$ cat config.mk
export PLATFORM = ihp-sg13g2
export DESIGN_NAME = param_bus_arbiter
export DESIGN_NICKNAME = d
export VERILOG_FILES = /design/src/rtl/param_bus_arbiter.sv
export SDC_FILE = /design/constraint.sdc
export NUM_CORES = 1
export LEC_CHECK = 0
export BUFFER_PORTS_ARGS = -buffer_cell sg13g2_buf_2
export CORE_AREA = 30 30 93 96
export CTS_CLUSTER_SIZE = 4
export DETAILED_ROUTE_END_ITERATION = 8
export DIE_AREA = 0 0 123 126
export PLACE_DENSITY_LB_ADDON = 0.3
export SLEW_MARGIN = 20
export SYNTH_ARGS = -nofsm -noshare
export SYNTH_HDL_FRONTEND = slang
export SYNTH_SLANG_ARGS = --single-unit
export TNS_END_PERCENT = 5
$ cat constraint.sdc
create_clock -name clock -period 2 [get_ports clock]
set_clock_uncertainty 0.2 [all_clocks]
set_input_delay 0.4 -clock clock [delete_from_list [all_inputs] [get_ports clock]]
set_output_delay 0.4 -clock clock [all_outputs]
set_load 0.005 [all_outputs]
$ cat src/rtl/param_bus_arbiter.sv
// Round-robin arbiter sharing one SIZE-bit valid/ready bus among NREQ requesters.
// Optional stall timeout with sticky err flag is enabled by defining ARB_TIMEOUT_EN.
module param_bus_arbiter #(
    parameter int SIZE      = 4,
    parameter int NREQ      = 3,
    parameter int MAX_BURST = 4,
    parameter int TIMEOUT   = 8
) (
    input  logic                 clock,
    input  logic                 reset_n,
    input  logic [NREQ-1:0]      req,
    input  logic [NREQ*SIZE-1:0] data_in,
    output logic [NREQ-1:0]      grant,
    output logic [SIZE-1:0]      bus_data,
    output logic                 bus_valid,
    input  logic                 bus_ready,
    output logic                 busy,
    output logic                 err
);

    localparam int IW = $clog2(NREQ);

    typedef enum logic {IDLE, BUSY} state_t;

    state_t          r_state, w_state_next;
    logic [NREQ-1:0] r_grant, w_grant_next;
    logic [IW-1:0]   r_last, w_last_next;
    logic [3:0]      r_beat_cnt, w_beat_next;
    logic [IW-1:0]   w_sel;
    logic            w_sel_found;
    int              w_scan_idx;
    logic [SIZE-1:0] w_masked [NREQ];
    logic            w_stall_to;

    // Scan starting just after the last winner so the previous owner ranks lowest.
    always_comb begin
        w_sel       = '0;
        w_sel_found = 1'b0;
        w_scan_idx  = 0;
        for (int k = 1; k <= NREQ; k++) begin
            w_scan_idx = (int'(r_last) + k) % NREQ;
            if (!w_sel_found && req[w_scan_idx[IW-1:0]]) begin
                w_sel_found = 1'b1;
                w_sel       = w_scan_idx[IW-1:0];
            end
        end
    end

    generate
        for (genvar gi = 0; gi < NREQ; gi++) begin : g_mask
            assign w_masked[gi] = data_in[gi*SIZE +: SIZE] & {SIZE{r_grant[gi]}};
        end
    endgenerate

    always_comb begin
        bus_data = '0;
        for (int i = 0; i < NREQ; i++) begin
            bus_data = bus_data | w_masked[i];
        end
    end

    assign bus_valid = |(r_grant & req);
    assign grant     = r_grant;
    assign busy      = (r_state == BUSY);

    always_comb begin
        w_state_next = r_state;
        w_grant_next = r_grant;
        w_last_next  = r_last;
        w_beat_next  = r_beat_cnt;
        case (r_state)
            IDLE: begin
                if (w_sel_found) begin
                    w_state_next = BUSY;
                    w_grant_next = NREQ'(1) << w_sel;
                    w_last_next  = w_sel;
                    w_beat_next  = 4'd0;
                end
            end
            BUSY: begin
                if (!bus_valid) begin
                    w_state_next = IDLE;
                    w_grant_next = '0;
                end else if (bus_ready) begin
                    if (r_beat_cnt == 4'(MAX_BURST - 1)) begin
                        w_state_next = IDLE;
                        w_grant_next = '0;
                    end else begin
                        w_beat_next = r_beat_cnt + 4'd1;
                    end
                end else if (w_stall_to) begin
                    w_state_next = IDLE;
                    w_grant_next = '0;
                end
            end
            default: begin
                w_state_next = IDLE;
                w_grant_next = '0;
            end
        endcase
    end

    always_ff @(posedge clock or negedge reset_n) begin
        if (!reset_n) begin
            r_state    <= IDLE;
            r_grant    <= '0;
            r_last     <= IW'(NREQ - 1);
            r_beat_cnt <= 4'd0;
        end else begin
            r_state    <= w_state_next;
            r_grant    <= w_grant_next;
            r_last     <= w_last_next;
            r_beat_cnt <= w_beat_next;
        end
    end

`ifdef ARB_TIMEOUT_EN
    logic [7:0] r_stall_cnt;
    logic       r_err;
    logic       w_stalling;

    assign w_stalling = (r_state == BUSY) && bus_valid && !bus_ready;
    assign w_stall_to = w_stalling && (r_stall_cnt == 8'(TIMEOUT - 1));
    assign err        = r_err;

    always_ff @(posedge clock or negedge reset_n) begin
        if (!reset_n) begin
            r_stall_cnt <= 8'd0;
            r_err       <= 1'b0;
        end else begin
            if (w_stalling && !w_stall_to) begin
                r_stall_cnt <= r_stall_cnt + 8'd1;
            end else begin
                r_stall_cnt <= 8'd0;
            end
            r_err <= r_err | w_stall_to;
        end
    end
`else
    assign w_stall_to = 1'b0;
    assign err        = 1'b0;
`endif

endmodule

# Yosys cells after proc, flatten, opt, wreduce, memory -nomap -nowiden
# Index checks and enable logic that the tools add are counted.
[classes]
n_mux = 27
n_bitwise = 7
n_lt_le_gt_ge = 3
addsub = 4
shift = 1
n_div = 3
n_reduce_logical = 8
n_eq_ne = 7
[ops]
columns = ["op", "count"]
rows = [
  ["32-bit by 3-bit modulo with 32-bit output, second input constant", 3],
  ["4-bit two-way mux", 4],
  ["4-bit AND", 3],
  ["3-bit two-way mux", 4],
  ["1-bit two-way mux", 10],
  ["2-bit by 3-bit < comparator with 1-bit output, second input constant", 3],
  ["2-bit inequality test, second input constant", 4],
  ["4-bit OR", 2],
  ["4-bit one-hot mux with 2 select lines", 1],
  ["2-bit by 2-bit adder with 3-bit output, second input constant", 2],
  ["1-bit binary-select mux with 2-bit select", 3],
  ["2-bit two-way mux", 3],
  ["3-bit one-hot mux with 2 select lines", 1],
  ["4-bit by 1-bit adder with 4-bit output, second input constant", 1],
  ["4-bit by 2-bit equality test with 1-bit output, second input constant", 1],
  ["4-bit AND reduction", 1],
  ["2-bit by 1-bit adder with 3-bit output, second input constant", 1],
  ["3-bit AND", 1],
  ["3-bit by 2-bit inequality test with 1-bit output, second input constant", 1],
  ["3-bit inequality test, second input constant", 1],
  ["3-bit AND reduction", 1],
  ["3-bit OR reduction", 1],
  ["1-bit by 2-bit << shifter with 3-bit output, first input constant", 1],
  ["1-bit logical AND", 2],
  ["other kinds (4)", 5],
]
[word_totals]
out_inout_bits = 10
register_bits = 10
elab_cells = 64

# Logic depth before layout (Yosys ltp)
# Gate-level depths: netlist (run 1).
[logic_depth]
ltp_word = 14
ltp_mapped = 4
mapped_depth_nobuf = 4

# Least setup slack after synthesis (run 1)
# Ideal clock, no wire load.
[synth_timing]
path_kind = "input port to flip-flop"
start = "in req[0]"
end = "reg r_beat_cnt[3]"
required_time_ns = 1.678
t_arrival_ns = 0.908
stages = 4
path_buffers = 0
slack_ns = 0.770
cell_sequence = "a22oi_1 -> a21oi_2 -> and3_1 -> mux2_1"
[synth_between]
elab_chain_cells = 11
[synth_lines]
columns = ["element", "line_no", "rtl"]
rows = [
  ["start: declaration", "11", "input logic [NREQ-1:0] req,"],
  ["1-bit binary-select mux with 2-bit select", "42", "if (!w_sel_found && req[w_scan_idx[IW-1:0]]) begin"],
  ["1-bit two-way mux (implied by the code)", "42", ""],
  ["1-bit two-way mux", "42", ""],
  ["1-bit logical NOT", "42", ""],
  ["1-bit logical AND", "42", ""],
  ["1-bit two-way mux", "42", ""],
  ["1-bit logical NOT", "42", ""],
  ["1-bit logical AND", "42", ""],
  ["1-bit two-way mux", "42", ""],
  ["2-bit inequality test (no source line)", "-", ""],
  ["4-bit AND reduction (no source line) (*)", "-", ""],
  ["end signal: assignment", "113", "r_beat_cnt <= w_beat_next;"],
  ["end: declaration", "28", "logic [3:0] r_beat_cnt, w_beat_next;"],
]
# Mark *: on every way between the ends. The rest lies on a longest branch, timed or not. The select of a mux whose other input is x is not followed.
# A chain may end at the register's enable or synchronous reset.

# Final worst setup path (run 1)
[layout_timing]
start = "in req[0]"
end = "out bus_valid"
[layout_between]
elab_chain_cells = 2
[layout_lines]
columns = ["element", "line_no", "rtl"]
rows = [
  ["3-bit AND", "62", "assign bus_valid = |(r_grant & req);"],
  ["3-bit OR reduction", "62", ""],
  ["end: declaration", "15", "output logic bus_valid,"],
]
# Every way passes these cells.

==> metrics.md, run 1 <==
| Metric | Value |
|---|---|
| Crit path capture type | primary output |
| Power density over the cells | 550 nW/µm² |
| Max Cap Viol | 0 |
| Fin area | 1370 µm² |
| CTS Hold Buffers Added | 0 |
| Worst Tran Pin Value | 0.215 ns |
| Critical path required time | about 1.4 ns |
| Critical path start-end classification | in -> out |
| Metal2 Track Usage GR | 4.99% |
| Hold Slack | 0.149 ns |
| Die W | 123 µm |
| Worst path bufs/invs | 2 |
| Worst EP arrival | 0.84 ns |
| Post-CTS sizing | 0 |
| DRT Pass-1 Iters | 4 |
| Sequential element share of the synthesized area | between 40 and 50% |
| Sink Count | 10 |
| Post-synthesis simple-gate area fraction | 28.5% |
| GRT overflow | 0 |
| Initial antenna violation count | 0 |
| FF+latch count, synth | 10 |
| Peak supply drop | around 0.0062 V |
| TAP cells | 0 |
| End of the worst register-to-register path | r_beat_cnt[3] |
| Unrepaired setup endpoints after global routing | no |
| Post-CTS Setup Inserts | 0 |
| Largest net degree at the start of global routing | 9 |
| Grt peak-use layer | Metal2 |
| Vias in the first global route | a little over 600 |
| Leak pwr | 0.170 µW |
| Total track usage | 2.49% |
| Routed len/inst | ~26 µm |
| Yosys cell types | 21 |
| Final period utilization | 72.2% |
| Worst r2r src | busy |
| Mapped cell area | approximately 1100 µm² |
| Flop-to-flop setup slack | 0.80 ns |
| Hold Path Class | reg -> reg |
| Final Hold Fails | 0 |
| Placed inst area | 1350 µm² |
| Worst skew pair latency | about 0.16 ns |
| Initial DRC count | 42 |
| Root Driver | buf_2 |
| Standard-cell rows | 17 |
| Area growth, synth to finish | 24.5% |
| Core area | 4010 µm² |
| Place WS | roughly 0.55 ns |
| Layout cell share with drive strength beyond 1 | 29.2% |
| Synthesized Nets | 94 |
| First-pass GRT wire length | 4120 µm |
| Relative slew slack | around nine tenths |
| Syn Area/Cell | 14.5 µm² |
| Most frequent CP cell | buf_2 |
| Synth warn | 1 |
| CTS tree | built |
| Complex-gate fraction of the synthesized area | between 10% and 20% |
| CP max stage cell | a22oi_1 |
| Largest family of logic cells by synthesized area | simple AND/OR/NAND/NOR gates |
| CP Depth | 4 |
| Ant diodes | 0 |
| Longest Clk Path Bufs | 2 |
| Detailed placement HPWL | 2370 µm |
| Vias | about 610 |
| Final GP Congestion | ~0.6 |
| Top delay family on crit path | buffers and inverters |
| Post-synthesis xor/xnor area fraction | 0% |
| Nets@finish | 126 |
| Die height | about 130 µm |
| Minimum clock period | 1.44 ns |
| CP startpoint | req[0] |
| Max H-tree Level | 1 |
| Post-layout power | 756 µW |
| Syn Inst Count | 76 |
| CP Launch Type | primary input |
| Post-Route Setup TNS | 0 ns |
| Endpoints failing setup | 0 |
| Worst-path fanout max | 5 |
| Reg clk slew, reported paths | 0.06 ns |
| Die area | 15500 µm² |
| Status | finished, final reports clean |
| GR Util Metal4 | 0% |
| PortBufs | 26 |
| Critical path cell sequence | buf_2 > a22oi_1 > nand2_1 > buf_2 |
| Grt Metal3 use | 4.95% |
| Pins over their slew limit | 0 |
| Slowest stage delay, CP | 0.15 ns |
| Num CTS Buffers | 3 |
| Average vias per placed instance | roughly 5.8 |
| Starting Density | 27.5% |
| I/O Pins | 28 |
| Antenna Nets Post-Route | 0 |
| FMAX | 692 MHz |
| Mux contribution to synthesized area | 5.10% |
| Worst setup path endpoint | bus_valid |
| WL final | 2750 µm |
| Worst r2r path cells | 5 |
| Post-route DRC | 0 |
| Final worst slack | 0.555 ns |
| Max-fanout violation count | 0 |
==> flip-flops by register name (all words and copies together) (netlist names) <==
register / flops
busy: 1
grant: 3
r_beat_cnt: 4
r_last: 2
==> per-layer routing <==
layer   wire length [µm]  part of all wire [%]
Metal2              1250                    46
Metal3              1470                    53
Metal4                28                   1.0
Metal5                 0                     0
==> through the flow <==
| stage | cells | utilization, % |
|---|---|---|
| 5_1_grt | 106 | 34.3 |
| 3_3_place_gp | 103 | 33.6 |
| 4_1_cts | 106 | 34.3 |
| 6_report | 106 | 34.3 |
| 3_5_place_dp | 103 | 33.6 |
| 2_1_floorplan | 76 | - |
==> how the worst min path moves through the flow <==
| stage | start | endpoint | slack (ns) | cells past startpoint |
|---|---|---|---|---|
| floorplan | r_beat_cnt[3] | r_beat_cnt[2] | 0.09 | 2 |
| global placement | r_beat_cnt[3] | r_beat_cnt[2] | 0.13 | 2 |
| detailed placement | r_beat_cnt[3] | r_beat_cnt[2] | 0.13 | 2 |
| CTS | r_beat_cnt[3] | r_beat_cnt[2] | 0.15 | 2 |
| global route | r_beat_cnt[3] | r_beat_cnt[2] | 0.17 | 2 |
| finish | r_beat_cnt[3] | r_beat_cnt[2] | 0.15 | 2 |
==> cells in the mapped netlist, drive strengths merged <==
master,number,area [µm²]
nor4,2,21.8
a21o,5,63.5
buf,1,7.26
nand2b,2,18.1
and3,2,25.4
a22oi,5,54.2
nor2,7,50.8
nand3,4,36.3
nor3,1,9.07
inv,6,32.7
or2,2,18.1
nand2,13,94.3
and2,2,18.1
mux2,3,56.2
tielo,1,7.26
o21ai,2,18.1
a21oi,6,59.9
dfrbpq,10,490
nand4,2,21.8
==> where the power goes <==
group,total [µW],switching (µW),internal [µW]
combinational,264,126,138
sequential,422,58.6,363
clock,69.7,39.8,29.8
total,756,225,531
==> cells by family (layout without fill, tap and decap cells) <==
kind of cell | Yosys count | count (layout)
compound gates | 18 | 18
simple gates | 37 | 37
buf+inv | 7 | 37
mux | 3 | 3
other cells | 1 | 1
flops | 10 | 10
==> layout by cell type, fill, tap and decap left out, types with 4 or more instances in the layout <==
cell type | netlist | routed
a21oi_1 | 5 | 5
buf_2 | 0 | 29
dfrbpq_1 | 10 | 10
a22oi_1 | 5 | 5
nand3_1 | 4 | 4
inv_1 | 6 | 6
nor2_1 | 7 | 7
nand2_1 | 13 | 13
a21o_1 | 5 | 5
==> final cells by class <==
type | count | area, µm²
multi-input cells | 58 | 566
clock buffers | 3 | 27.2
repair buffers | 28 | 250
tie cells | 1 | 7.26
inverters | 6 | 32.7
fillers | 265 | 2640
flip-flops and latches | 10 | 490
==> worst min-delay path: stages, from the launching register on <==
cell      delay, ns
dfrbpq_1       0.21
nand4_1        0.06
a21oi_1        0.05
(Power assumes the default switching activity.)
==> run 2, diff against run 1 <==
Settings changed: ABC_AREA from default to 1.
Clock period 2 ns to 1.3 ns, I/O delays scaled along.
==> metrics.md, run 2 <==
| Metric | Value |
|---|---|
| Post-layout power | 1480 µW |
| Initial antenna violation count | 0 |
| Crit path capture type | flop |
| Root Driver | buf_2 |
| Mapped cell area | 1350 µm² |
| Vias in the first global route | 828 |
| GRT overflow | 0 |
| Multi-input gate area | 764 µm² |
| FMAX | 818 MHz |
| Final-layout fill cell count | 273 |
| Final Hold Fails | 0 |
| Worst EP arrival | 1.05 ns |
| Routed len/inst | 20.6 µm |
| Worst r2r src | r_last[1] |
| Antenna Nets Post-Route | 0 |
| Die height | between 100 and 150 µm |
| Fin area | 1790 µm² |
| Hold Startpoint | r_beat_cnt[1] |
| Synthesized Nets | 132 |
| CTS tree | built |
| Starting Density | between 30% and 40% |
| Non-Filler Instances | between 150 and 200 |
| Flop-to-flop setup slack | 0.08 ns |
| CP Launch Type | flop |
| Critical path required time | roughly 1.1 ns |
| Layout cell share with drive strength beyond 1 | 35.0% |
| Hold Path Stages | 2 |
| Placed Instances | 157 |
| Hold Slack | roughly 0.11 ns |
| FF+latch count, synth | 10 |
| Die area | 15500 µm² |
| TAP cells | 0 |
| CTS Hold Buffers Added | 0 |
| PortBufs | 26 |
| Yosys cell types | 17 |
| Syn Inst Count | between 100 and 150 |
| First-pass GRT wire length | 5310 µm |
| Max H-tree Level | 1 |
| Area growth, synth to finish | 32.4% |
| End of the worst register-to-register path | grant[1] |
| Ant diodes | 0 |
| Sequential element share of the synthesized area | 36.3% |
| Num CTS Buffers | 3 |
| Most frequent CP cell | nand2_1 |
| Core area | 4010 µm² |
| DRT Pass-1 Iters | 4 |
| Endpoints failing setup | 0 |
| Critical path start-end classification | reg -> reg |
| Status | finished, final reports clean |
| Worst r2r path cells | 10 |
| Standard-cell rows | 17 |
| Minimum clock period | 1.22 ns |
| Post-Route Setup TNS | 0 ns |
| Pins over their slew limit | 0 |
| Biggest register | r_beat_cnt |
| Sink Count | 10 |
| Hold Path Class | reg -> reg |
| Initial DRC count | 54 |
| Longest Clk Path Bufs | 2 |
| Relative slew slack | 93.2% |
| Synth area leaders | dfrbpq_1, nand2_1, nand2_2 |
| Worst path bufs/invs | 2 |
| Top delay family on crit path | simple AND/OR/NAND/NOR gates |
| Worst skew pair latency | around 0.16 ns |
| Max Cap Viol | 0 |
| Worst-path fanout max | 5 |
| Average vias per placed instance | 5.01 |
| Post-synth top area share | 36.3% |
| Vias | 817 |
| Syn Area/Cell | roughly 12 µm² |
| Max FFs per register | 4 |
| Total track usage | under 10% |
| CP max stage cell | dfrbpq_2 |
| Die W | around 120 µm |
| Largest net degree at the start of global routing | 7 |
| Most frequent cells in the layout | buf_2, nand2_1, buf_1 |
| Reg clk slew, reported paths | around 0.06 ns |
| Peak supply drop | 0.00449 V |
| Post-route DRC | 0 |
| Worst Tran Pin Value | roughly 0.17 ns |
| Placed inst area | 1710 µm² |
| Synth warn | 1 |
| Ys flop type | dfrbpq_1 |
| Detailed placement HPWL | roughly 2900 µm |
| Reg area | 494 µm² |
| WL final | ~3400 µm |
| Commonest non-fill, non-tap cell in the layout | buf_2 |
| Final period utilization | 94.1% |
| Nets@finish | 183 |
| Max-fanout violation count | 0 |
| Final GP Congestion | a little under 0.6 |
| Leak pwr | 0.143 µW |
| Slowest stage delay, CP | about 0.23 ns |
| Hold EP | r_beat_cnt[1] |
| Critical path cell sequence | buf_1 > nor3_1 > nor2_1 > nand2_1 > nand3_1 > nand2b_1 > inv_1 > nand2_1 > nand2_1 > o21ai_1 |
| Synth area leader | dfrbpq_1 |
| Most frequent cells after synthesis | nand2_1, nand3_1, inv_1, nor2_1 |
| I/O Pins | 28 |
| Top-count cell post-synth | nand2_1 |
| Power density over the cells | about 830 nW/µm² |
## run 2: cell types whose count changed in the layout (fill, tap and decap cells not counted), sizes merged, moves of 4 or more
cell	change
o21ai	+4
buf	+19
a22oi	-5
a21o	-5
nand3	+8
inv	+10
nand2	+27
nor2	+7
## run 2: layout make-up
class | instances | area share [%]
Timing Repair Buffer | 47 | 21.7
Multi-Input combinational cell | 86 | 42.7
Tie cell | 1 | 0.406
Clock buffer | 3 | 1.52
Inverter | 16 | 5.99
Sequential cell | 10 | 27.6
## run 2: worst min-delay path: cells and delay by family (launching register included)
family / cells / cell delay [ns]
AOI/OAI and AO/OA: 1 / 0.05
and+or+nand+nor: 1 / 0.03
DFF: 1 / 0.20
## run 2: layer usage
metal	wire length [µm]	share of wire [%]	GRT usage (%)	vias to the layer above
Metal5	0	0	0	-
Metal4	56	1.7	0	0
Metal3	1610	48	5.22	17
Metal2	1690	50	7.20	342
Metal1	-	-	-	458
## run 2: report_power, final
part | switching, µW | internal (µW) | total (µW)
Clock | 60.3 | 45.9 | 106
Sequential | 68.5 | 571 | 639
Combinational | 417 | 312 | 729
## run 2: per-stage QoR
stage | utilization [%] | worst slack, ns
final | 44.6 | 0.0772
after global routing | 44.6 | -0.0148
after CTS | 43.3 | 0.0139
after detailed placement | 42.6 | -0.0492
after global placement | 42.6 | -0.0114
after floorplan | - | 0.139
## run 2: worst max path at each step
stage | startpoint | to | slack, ns | cells after the start
2_1_floorplan | req[2] | r_beat_cnt[3] | 0.14 | 7
3_3_place_gp | req[2] | grant[0] | -0.01 | 11
3_5_place_dp | req[2] | grant[0] | -0.05 | 10
4_1_cts | r_last[0] | grant[0] | 0.01 | 10
5_1_grt | r_last[1] | grant[1] | -0.01 | 10
6_report | r_last[1] | grant[1] | 0.08 | 10
## run 2: kinds of logic (layout without fill, tap and decap cells)
group | Yosys count | after routing | share of synthesized area (%)
and+or+nand+nor | 75 | 75 | 47.2
xor gates and xnor gates | 1 | 1 | 1.08
AOI/OAI and AO/OA | 10 | 10 | 6.72
DFF | 10 | 10 | 36.3
buffers and inverters | 17 | 66 | 8.20
other | 1 | 1 | 0.538
## run 2: timing repair
item,CTS,global route
hold endpoints to repair,0,0
pin swaps,0,1
setup endpoints to repair,1,5
setup buffers,0,3
cloned,0,0
resized for setup,1,8
==> run 3, diff against run 2 <==
Settings changed: CELL_PAD_IN_SITES_DETAIL_PLACEMENT from default to 0, CELL_PAD_IN_SITES_GLOBAL_PLACEMENT from default to 1, CORE_AREA 30 30 93 96 to default, CORE_MARGIN from default to 30, CORE_UTILIZATION from default to 33, DIE_AREA 0 0 123 126 to default, SETUP_SLACK_MARGIN from default to 0.1.
==> metrics.md, run 3 (same netlist as run 2, synthesis figures left out) <==
| Metric | Value |
|---|---|
| Starting Density | between 30% and 40% |
| Worst path bufs/invs | 1 |
| Flop pwr share | 43.4% |
| Commonest non-fill, non-tap cell in the layout | buf_2 |
| Die height | ~120 µm |
| Fin area | 1760 µm² |
| Ant diodes | 0 |
| Max-fanout violation count | 0 |
| Vias | 771 |
| CP startpoint | r_last[0] |
| Net Sw Frac | between 30% and 40% |
| Hold Path Class | in -> async |
| Final worst slack | between 0.08 and 0.09 ns |
| Comb power frac | 49.7% |
| Biggest register | r_beat_cnt |
| Power density over the cells | 844 nW/µm² |
| PortBufs | 26 |
| Root Driver | buf_2 |
| Flop-to-flop setup slack | a little over 0.08 ns |
| Area growth, synth to finish | 30.4% |
| Worst r2r src | r_last[0] |
| Pins over their slew limit | 0 |
| Vias in the first global route | roughly 800 |
| Detailed placement HPWL | 2780 µm |
| Critical path required time | 1.14 ns |
| Longest Clk Path Bufs | 2 |
| Critical path start-end classification | reg -> reg |
| Largest net degree at the start of global routing | 9 |
| Leak pwr | 0.137 µW |
| CTS tree | built |
| First-pass GRT wire length | ~5000 µm |
| Placed inst area | 1650 µm² |
| Relative slew slack | between 90% and 100% |
| GRT overflow | 0 |
| Cell Int Power | 947 µW |
| CP max stage cell | dfrbpq_2 |
| Critical path cell sequence | nand2_2 > nand2_2 > nor2_2 > nor2_2 > nand2_2 > buf_2 > nor3_2 > nor3_2 > nand2b_1 |
| Worst Tran Pin Value | 0.165 ns |
| Crit path capture type | flop |
| Most frequent cells in the layout | buf_2, nand2_1, nand2_2 |
| Routed len/inst | 20.7 µm |
| Post-layout power | roughly 1500 µW |
| Endpoints failing setup | 0 |
| Average vias per placed instance | 4.97 |
| Most frequent CP cell | nand2_2 |
| Nets@finish | 175 |
| TAP cells | 0 |
| FMAX | 820 MHz |
| End of the worst register-to-register path | r_last[1] |
| Num CTS Buffers | 3 |
| Top delay family on crit path | simple AND/OR/NAND/NOR gates |
| Core area | 3830 µm² |
| Final GP Congestion | between 0.5 and 0.6 |
| Max H-tree Level | 1 |
| Worst skew pair latency | 0.15 ns |
| Sink Count | 10 |
| Initial DRC count | 24 |
| Post-route DRC | 0 |
| Worst r2r path cells | 9 |
| Die area | 15400 µm² |
| Final period utilization | 93.8% |
| Place WS | -0.00561 ns |
| Placed Instances | 149 |
| I/O Pins | 28 |
| DRT Pass-1 Iters | 3 |
| CP Launch Type | flop |
| CTS Hold Buffers Added | 0 |
| Minimum clock period | 1.22 ns |
| Slowest stage delay, CP | 0.23 ns |
| Standard-cell rows | 16 |
| Worst EP arrival | 1.06 ns |
| Die W | around 120 µm |
| Peak supply drop | between 0.006 and 0.007 V |
| Max Cap Viol | 0 |
| Status | finished, final reports clean |
| Final Hold Fails | 0 |
| Worst-path fanout max | 4 |
| Unrepaired setup endpoints after global routing | yes |
| Worst setup path endpoint | r_last[1] |
| Clock network power share | 6.9% |
| Sw Pwr | around 540 µW |
| Initial antenna violation count | 0 |
| WL final | between 3000 and 4000 µm |
| Antenna Nets Post-Route | 0 |
| Reg clk slew, reported paths | roughly 0.050 ns |
| Layout cell share with drive strength beyond 1 | ~41% |
| Max FFs per register | 4 |
| Post-Route Setup TNS | 0 ns |
| Total track usage | 2.85% |
| CP Depth | 9 |
| Non-Filler Instances | 155 |
## run 3: cell count changes in the layout (fill, tap and decap cells not counted), moves of 2 or more
cell	change
buf_2	+6
buf_1	-15
nor2_2	-2
nor2_1	+2
## run 3: metrics by stage
stage	util [%]	hold WS, ns
detailed placement	43.1	0.0883
CTS	44.9	0.0725
floorplan	-	0.0711
global placement	43.1	0.0837
finish	45.9	0.0790
global route	45.9	0.0577
## run 3: final cells by class
type | count | area, µm²
fill | 254 | 2070
multi-input combinational | 86 | 767
sequential | 10 | 494
timing repair buffer | 39 | 357
inverter | 16 | 107
clock buffer | 3 | 27.2
tie | 1 | 7.26
## run 3: power by group through the flow
stage / sequential (µW) / combinational [µW] / clock [µW]
6_report: 645 / 739 / 102
5_1_grt: 651 / 835 / 119
4_1_cts: 638 / 708 / 108
3_5_place_dp: 640 / 661 / 0
3_3_place_gp: 641 / 650 / 0
2_1_floorplan: 644 / 396 / 0
## run 3: worst min path at each step
stage | depth (start not counted) | endpoint
finish | 1 | r_beat_cnt[0]
CTS | 1 | r_beat_cnt[0]
global route | 1 | r_beat_cnt[0]
detailed placement | 2 | r_beat_cnt[1]
floorplan | 2 | r_beat_cnt[1]
global placement | 2 | r_beat_cnt[1]
## run 3: routing by layer
| layer | wire length, µm | share of wire [%] | GRT usage, % | up-vias |
|---|---|---|---|---|
| Metal3 | 1580 | 49 | 5.04 | 2 |
| Metal4 | 5 | 0.16 | 0 | 0 |
| Metal2 | 1620 | 51 | 6.52 | 326 |
| Metal5 | 0 | 0 | 0 | - |
| Metal1 | - | - | - | 443 |
## run 3: what timing repair did
| item | CTS | global route |
|---|---|---|
| resized for setup | 6 | 10 |
| setup buffers | 3 | 0 |
| pin swaps | 3 | 2 |
| endpoints found under the setup margin | 4 | 12 |
## run 3: worst register-to-register path, delay by kind of cell, from the launching register on
kind | cells | stage delay, ns
and+or+nand+nor | 8 | 0.59
DFF | 1 | 0.23
buffers and inverters | 1 | 0.08
